===== config.mk =====
export PLATFORM = ihp-sg13g2
export DESIGN_NAME = press_window_controller
export DESIGN_NICKNAME = d
export VERILOG_FILES = /design/src/rtl/press_window_controller_pkg.sv /design/src/rtl/press_window_controller_sec_tick_gen.sv /design/src/rtl/press_window_controller.sv
export SDC_FILE = /design/constraint.sdc
export NUM_CORES = 1
export LEC_CHECK = 0
export ABC_AREA = 1
export BUFFER_PORTS_ARGS = -buffer_cell sg13g2_buf_4
export CELL_PAD_IN_SITES_DETAIL_PLACEMENT = 1
export CELL_PAD_IN_SITES_GLOBAL_PLACEMENT = 1
export CORE_UTILIZATION = 41
export CTS_CLUSTER_SIZE = 8
export DETAILED_ROUTE_END_ITERATION = 12
export PLACE_DENSITY_LB_ADDON = 0.3
export SLEW_MARGIN = 20
export SYNTH_ARGS = -nofsm -noshare
export SYNTH_HDL_FRONTEND = slang
export SYNTH_HIERARCHICAL = 1
export SYNTH_SLANG_ARGS = --single-unit

===== constraint.sdc =====
create_clock -name clk -period 1.6 [get_ports clk]
set_clock_uncertainty 0.05 [all_clocks]
set_input_delay 0.32 -clock clk [delete_from_list [all_inputs] [get_ports clk]]
set_output_delay 0.32 -clock clk [all_outputs]
set_load 0.1 [all_outputs]

===== src/rtl/press_window_controller_pkg.sv =====
// Shared state encoding, widths and helpers for the press-window controller.
package press_window_controller_pkg;

  typedef enum logic [1:0] {
    IDLE   = 2'd0,
    ARM    = 2'd1,
    WINDOW = 2'd2,
    COMMIT = 2'd3
  } state_t;

  localparam int         MODE_W    = 2;
  localparam int         COUNT_W   = 32;
  localparam logic [1:0] PRESS_MAX = 2'd3;

  function automatic logic [1:0] sat_inc(input logic [1:0] v);
    return (v == PRESS_MAX) ? v : v + 2'd1;
  endfunction

endpackage


===== src/rtl/press_window_controller_sec_tick_gen.sv =====
// Free-running 1 s prescaler: one-cycle tick every CLK_HZ enabled cycles.
module sec_tick_gen #(
  parameter int CLK_HZ = 100_000_000
) (
  input  logic clk,
  input  logic reset,
  input  logic clr,
  input  logic en,
  output logic tick
);

  localparam int            PW   = (CLK_HZ > 1) ? $clog2(CLK_HZ) : 1;
  localparam logic [PW-1:0] LAST = PW'(CLK_HZ - 1);

  logic [PW-1:0] pre;

  assign tick = en & ~clr & (pre == LAST);

  // clr wins over en so the window always starts from a clean phase
  always_ff @(posedge clk or posedge reset) begin
    if (reset)        pre <= '0;
    else if (clr)     pre <= '0;
    else if (en)      pre <= (pre == LAST) ? '0 : pre + 1'b1;
  end

endmodule


===== src/rtl/press_window_controller.sv =====
// Press-counting window sequencer: arms a window, counts button edges, commits mode.
module press_window_controller
  import press_window_controller_pkg::*;
#(
  parameter int                 CLK_HZ   = 100_000_000,
  parameter logic [COUNT_W-1:0] WINDOW_S = 32'd3
) (
  input  logic               clk,
  input  logic               reset,
  input  logic               pushbutton,
  input  logic               enable,
  output logic               new_state,
  output logic [COUNT_W-1:0] count,
  output logic [1:0]         press_count,
  output logic [MODE_W-1:0]  mode,
  output logic               commit,
  output logic               busy
);

  state_t state;
  logic   btn_q;
  logic   tick;
  logic   pre_clr;
  logic   pre_en;
  logic   press;

  assign pre_en  = (state == WINDOW);
  assign pre_clr = (state != WINDOW);
  assign press   = pushbutton & ~btn_q;

  sec_tick_gen #(.CLK_HZ(CLK_HZ)) u_tick (
    .clk   (clk),
    .reset (reset),
    .clr   (pre_clr),
    .en    (pre_en),
    .tick  (tick)
  );

  assign new_state = (state == ARM);
  assign commit    = (state == COMMIT);
  assign busy      = (state != IDLE);

  always_ff @(posedge clk or posedge reset) begin
    if (reset) begin
      state       <= IDLE;
      btn_q       <= 1'b0;
      count       <= '0;
      press_count <= '0;
      mode        <= '0;
    end else begin
      // loaded in ARM too, so a button already held at window start is not a press
      btn_q <= pushbutton;
      case (state)
        IDLE: if (enable) state <= ARM;
        ARM: begin
          count       <= WINDOW_S;
          press_count <= '0;
          state       <= WINDOW;
        end
        WINDOW: begin
          if (!enable) begin
            state       <= IDLE;
            count       <= '0;
            press_count <= '0;
          end else begin
            if (press) press_count <= sat_inc(press_count);
            if (tick) begin
              if (count == 32'd1) begin
                count <= '0;
                state <= COMMIT;
              end else if (count != '0) begin
                count <= count - 32'd1;
              end
            end
          end
        end
        COMMIT: begin
          mode  <= mode + press_count;
          state <= enable ? ARM : IDLE;
        end
        default: state <= IDLE;
      endcase
    end
  end

endmodule


==> out/summary.txt, run 1 <==
status -> finished with violations
failing checks -> max-fanout violations
Sinks on Clock Net -> 66
slew margin rel. -> 89.6%
DRT iter0 DRCs -> 145
Multi-input gate area -> 2980 um2
Vias -> 3450
GRT busiest layer -> Metal2
cell-internal power -> 3.79 mW
Layout fillers -> 1131
TritonCTS clock tree -> built
All-Layer GR Usage -> 7.45%
max_cap viols -> 0
Setup WS post-layout -> 0.117 ns
# H-tree levels -> 4
die width -> 162 um
VDD IR max -> 12.5 mV
dpl hpwl -> 10.8 mm
IO Pins -> 43
Syn Nets -> 481
Placed Instances -> 559
Die ar. -> 26300 um2
clock buffer depth -> 2
Netlist cell types -> 26
Clock Pin Slew Worst Setup and Hold Paths -> 0.03 ns
Least-Margin Pin Slew -> 0.261 ns
worst setup path endpoint -> count[3]
DRC -> 0
starting density of the core -> 42.0%
first-pass GRT wire length -> 22.9 mm
Area Overhead vs Synth -> 23.7%
max-fanout violation count -> 1
share of cells above drive strength 1 -> 17.9%
Seq pwr share -> 45.0%
RR Startpoint -> u_tick/pre[2]
post-layout instance count excluding filler cells -> 603
initial antenna violation count -> 0
total global routing overflow -> 0
Mapped Area -> 6640 um2
Placer Congestion -> 0.467
cells after synthesis -> 477
CP required -> 1.75 ns
FF/Latch Area -> 3240 um2
Tapcells -> 0
PD cells -> 685 nW/um2
Fmax -> 0.674 GHz
Metal2 usage -> 18.8%
end of the worst register-to-register path -> count[3]
Reg2Reg Depth -> 12
Final Hold Viols -> 0
Detail Route Antenna Nets -> 0
period utilisation layout -> 92.7%
Net count, final -> 595
diode count -> 0
sw power -> 1.83 mW
Hold Slack -> 0.159 ns
Syn Area/Cell -> 13.9 um2
hold path start -> enable
part of the Yosys area used for sequential elements -> 48.7%
Switching Fraction -> 32.6%
crit end category -> flop
CP startpoint kind -> flop
dpl ws -> 0.00238 ns
per-cell routed wire length -> 23.4 um
r2r setup slk -> 0.12 ns
Yosys warning count -> 4
Leak -> 457 nW
WP data arrival -> 1.63 ns
Final Setup Violations -> 0
Hold Path Class -> in -> reg
Metal3 Track Usage GR -> 11.8%
Top FF cell, synth -> dfrbpq_1
Worst-Skew Late Latency -> 0.33 ns
vias in the first global route -> 3685
crit path max fanout -> 5
Std-Cell Rows -> 33
CP startpoint -> u_tick/pre[2]
Die Y -> 162 um
largest net degree at the start of global routing -> 17
clock share of power -> 23.0%
number of synthesized register bits -> 66
max-slew violation count -> 0
clock tree root buffer cell -> buf_4
drt pass-1 iters -> 5
Core Area -> 15800 um2
final WL -> 14.1 mm
GR Util Metal4 -> 0%
PortBufs -> 42
post-route minimum period -> 1.48 ns
Gate power share -> 32.1%
number of vias per cell -> 5.72
Crit Path Category -> reg -> reg
total CTS buffers -> 17
[cell type report]
type	instances	area share, %
Sequential cell	66	39.4
Multi-Input combinational cell	338	36.3
Timing Repair Buffer	104	14.3
Clock buffer	17	4.77
Inverter	64	4.26
Clock inverter	14	0.928
[worst min-delay path by stage]
stage / slack (ns) / depth (start not counted) / endpoint
after CTS: 0.01 / 1 / btn_q
after global placement: 0.23 / 1 / mode[1]
after floorplan: 0.22 / 2 / u_tick/pre[24]
final: 0.16 / 3 / state[0]
after detailed placement: 0.23 / 1 / mode[1]
after global routing: 0.15 / 3 / state[0]
[flip-flops by register name, summed over array words and instances (netlist names)]
register / cells
press_count: 2
mode: 2
u_tick/pre: 27
state: 2
count: 32
btn_q: 1
[per-stage QoR]
step | total power, mW | utilization (%) | TNS (ns) | instance area, um2
floorplan | 3.76 | - | 0 | 6650
global placement | 4.25 | 47.9 | 0 | 7580
detailed placement | 4.29 | 47.9 | 0 | 7580
CTS | 5.62 | 51.1 | 0 | 8070
global route | 5.88 | 52.0 | -0.128 | 8210
finish | 5.62 | 52.0 | 0 | 8210
[per-layer routing]
layer	part of all wire (%)	vias to the layer above	routed length [um]
Metal1	-	1828	-
Metal2	54	1589	7680
Metal3	45	33	6280
Metal4	0.92	0	130
Metal5	0	-	0
[synth_stat cells (5+ instances only)]
library cell	number	area [um2]
a21oi_1	23	209
and2_1	5	45.4
dfrbpq_1	66	3230
inv_1	63	343
nand2_1	112	813
nand2b_1	9	81.6
nand3_1	27	245
nand4_1	7	76.2
nor2_1	50	363
nor2_2	9	98.0
nor2b_1	7	63.5
nor3_1	22	200
o21ai_1	39	354
xnor2_1	12	174
[timing repair]
item                                    in CTS  in global routing
gates cloned                                 0                  0
endpoints found under the setup margin      11                 38
hold buffers                                 0                  1
setup buffers                                3                  9
gates resized for setup                      1                 16
pin swaps                                    0                  7
endpoints found under the hold margin        0                  1
[cells by family after synthesis]
logic type / synth area share [%]
compound gates: 8.85
xor+xnor: 2.62
buf+inv: 7.27
flops: 48.7
simple gates: 32.6
[worst max-delay path, stage by stage (launching register included)]
cell	delay [ns]
dfrbpq_2	0.20
nand3_1	0.10
inv_1	0.06
nand2_2	0.06
nor2b_2	0.08
nand2_2	0.07
nor2b_2	0.06
and3_1	0.13
nor2_2	0.06
nor3_2	0.16
buf_1	0.19
nand2_1	0.08
o21ai_1	0.05
[power groups by stage]
stage | clock network (mW) | logic [mW] | registers (mW)
global placement | 0 | 1.70 | 2.55
detailed placement | 0 | 1.74 | 2.55
finish | 1.29 | 1.80 | 2.53
global route | 1.38 | 1.95 | 2.55
floorplan | 0 | 0.867 | 2.89
CTS | 1.31 | 1.78 | 2.53
[cell usage in the layout, fill, tap and decap left out, drive strengths merged, types with 3 or more instances in the layout]
cell type | Yosys | routed
nand2b | 9 | 9
and3 | 3 | 3
nand4 | 7 | 7
buf | 9 | 120
a21oi | 24 | 24
inv | 64 | 78
dfrbpq | 66 | 66
and2 | 5 | 5
o21ai | 39 | 39
nor2b | 10 | 10
nor3 | 25 | 25
nor4 | 3 | 3
nand3 | 27 | 27
nand2 | 114 | 114
xnor2 | 12 | 12
nor2 | 59 | 59
No activity file was read; power rests on OpenSTA's default activity.
==> run 2, diff against run 1 <==
GPL_TIMING_DRIVEN = 0   (was not set)
RECOVER_POWER = 25   (was not set)
==> run 2 against run 1 <==
  * The run ends with max-fanout violations, negative setup slack unresolved
  * Cell count rose by 7.1%
  * Register-to-register slack got worse by 0.20 ns
  * Critical path depth rose by 7
  * Non-clock buffer count rose by 43
  * Utilization rose by 4.0 points
  * Die area did not move
  * Global-route usage rose by 0.78 points
  * Fmax fell by 12%
  * Critical endpoint is now u_tick/pre[4]
  * Highest routed layer unchanged
==> out/summary.txt, run 2 (synthesis results as in run 1) <==
status -> finished with violations
failing checks -> max-fanout violations, negative setup slack
max_cap viols -> 0 (unchanged)
total CTS buffers -> 17 (unchanged)
post-layout instance count excluding filler cells -> 646 (+7.1%)
starting density of the core -> 42.0% (unchanged)
All-Layer GR Usage -> 8.23% (+0.78 points)
dpl hpwl -> 11.3 mm (+4.1%)
period utilisation layout -> 105% (+13 points)
dpl ws -> -1.02 ns (-1.02 ns)
commonest non-fill, non-tap cell in the layout -> nand2_1
Tapcells -> 0 (unchanged)
initial antenna violation count -> 0 (unchanged)
Fmax -> 0.594 GHz (-12%)
DRC -> 0 (unchanged)
Metal3 WL -> 7.28 mm (+16%)
Sinks on Clock Net -> 66 (unchanged)
Setup WS post-layout -> -0.0838 ns (-0.201 ns)
# H-tree levels -> 4 (unchanged)
Core Area -> 15800 um2 (unchanged)
Layout fillers -> 1138 (+0.62%)
cell-internal power -> 4.14 mW (+9.1%)
Seq pwr share -> 40.9% (-4.1 points)
number of vias per cell -> 6.01 (+5.0%)
FF/Latch Area -> 3250 um2 (+0.39%)
TritonCTS clock tree -> built
most frequent cells in the layout -> nand2_1 (107), buf_1 (81), inv_1 (73), dfrbpq_1 (57), buf_4 (45)
post-route minimum period -> 1.68 ns (+0.201 ns)
top flop regs -> count (32), u_tick/pre (27)
die width -> 162 um (unchanged)
crit end category -> flop
Metal4 WL post-DR -> 1.32 mm (+910%)
slew margin rel. -> 88.9% (-0.64 points)
WP data arrival -> 1.84 ns (+0.21 ns)
final core occ -> 55.9% (+4.0 points)
Net count, final -> 638 (+7.2%)
crit path max fanout -> 2 (-3)
DRT iter0 DRCs -> 247 (+70%)
Final Cell Area -> 8840 um2 (+7.6%)
CP startpoint kind -> flop
first-pass GRT wire length -> 24.8 mm (+7.9%)
Std-Cell Rows -> 33 (unchanged)
RR Startpoint -> u_tick/pre[4]
Crit Path Category -> reg -> reg
clock share of power -> 21.1% (-1.9 points)
Final Setup Violations -> 19 (+19)
Placer Congestion -> 0.457 (-2.1%)
CP max-delay cell -> dfrbpq_1
max-slew violation count -> 0 (unchanged)
CP required -> 1.76 ns (about the same)
DP Area -> 7430 um2 (-1.9%)
max-fanout violation count -> 1 (unchanged)
Metal2 Wirelength -> 9.15 mm (+19%)
drt pass-1 iters -> 4 (-1)
final WL -> 17.7 mm (+26%)
CP startpoint -> u_tick/pre[4]
clock buffer depth -> 2 (unchanged)
clock tree root buffer cell -> buf_4
Die ar. -> 26300 um2 (unchanged)
Least-Margin Pin Slew -> 0.277 ns (+0.0161 ns)
share of cells above drive strength 1 -> 20.7% (+2.8 points)
Clock Pin Slew Worst Setup and Hold Paths -> 0.04 ns (about the same)
max reg flops -> 32 (unchanged)
vias in the first global route -> 3692 (+0.19%)
sw power -> 2.08 mW (+14%)
Gate power share -> 37.9% (+5.8 points)
crit path cell chain -> buf_1 > buf_1 > buf_1 > buf_1 > buf_1 > buf_1 > buf_1 > buf_1 > buf_1 > buf_1 > buf_1 > buf_1 > buf_1 > buf_1 > buf_1 > buf_1 > buf_1 > nor2_1 > nor3_1
IO Pins -> 43 (unchanged)
Crit path largest cell delay -> 0.18 ns (-0.02 ns)
CP most frequent cell -> buf_1
per-cell routed wire length -> 27.5 um (+18%)
Detail Route Antenna Nets -> 0 (unchanged)
diode count -> 0 (unchanged)
PD cells -> 704 nW/um2 (+2.8%)
RSZ-0062 raised after global routing -> yes
Area Overhead vs Synth -> 33.1%
Final Hold Viols -> 0 (unchanged)
CP Buf/Inv Count -> 17 (+15)
Hold Path Class -> in -> reg
PortBufs -> 42 (unchanged)
Overall Power -> 6.22 mW (+11%)
total global routing overflow -> 0 (unchanged)
Placed Instances -> 543 (-2.9%)
Worst path top cell family by delay -> buffers and inverters
VDD IR max -> 16.4 mV (+31%)
Multi-input gate area -> 3020 um2 (+1.3%)
Worst-Skew Late Latency -> 0.34 ns (about the same)
Leak -> 417 nW (-8.7%)
largest net degree at the start of global routing -> 17 (unchanged)
Die Y -> 162 um (unchanged)
Biggest register -> count
Switching Fraction -> 33.4% (+0.90 points)
Vias -> 3880 (+12%)
hold path start -> enable
run 2: what timing repair did:
| item | in CTS | in global routing |
|---|---|---|
| hold buffers | 0 | 1 |
| pin swaps | 13 | 18 |
| resized for setup | 40 | 34 |
| hold endpoints to repair | 0 | 1 |
| setup buffers | 20 | 52 |
| setup endpoints to repair | 48 | 40 |
| gates cloned | 0 | 0 |
run 2: power groups by stage:
stage	Clock, mW	Sequential, mW	Combinational (mW)
floorplan	0	2.89	0.867
CTS	1.31	2.54	1.96
global placement	0	2.55	1.64
finish	1.32	2.54	2.36
global route	1.40	2.56	2.50
detailed placement	0	2.55	1.76
run 2: per-layer routing:
metal   vias to the layer above  track usage, %  share of wire (%)
Metal3                      152            12.5                 41
Metal2                     1814            21.2                 52
Metal1                     1914               -                  -
Metal4                        0           0.190                7.4
Metal5                        -               0                  0
run 2: cell type report:
type | count | share of cell area (%)
flip-flops and latches | 66 | 36.8
multi-input cells | 338 | 34.2
plain buffers | 8 | 1.66
repair buffers | 139 | 17.9
clock buffers | 17 | 4.43
clock inverters | 14 | 0.862
inverters | 64 | 4.21
run 2: final timing paths:
| path | endpoint | slack [ns] | cells after the start |
|---|---|---|---|
| max in group asynchronous | u_tick/pre[11] | 0.54 | 4 |
| max | u_tick/pre[4] | -0.08 | 19 |
| max reg2reg | u_tick/pre[4] | -0.08 | 19 |
| min | state[0] | 0.15 | 3 |
| min reg2reg | mode[1] | 0.24 | 1 |
| min in group asynchronous | u_tick/pre[26] | 0.38 | 2 |
run 2: through the flow:
stage               hold WS [ns]  TNS [ns]
floorplan                  0.221         0
global placement           0.226    -15.08
detailed placement         0.230    -30.45
CTS                       0.0180         0
global route               0.135     -3.39
finish                     0.149    -0.555
run 2: tightest hold or removal path, cell delays in order:
cell and delay, ns:
buf_4 0.07, nor2_1 0.07, nor4_1 0.05
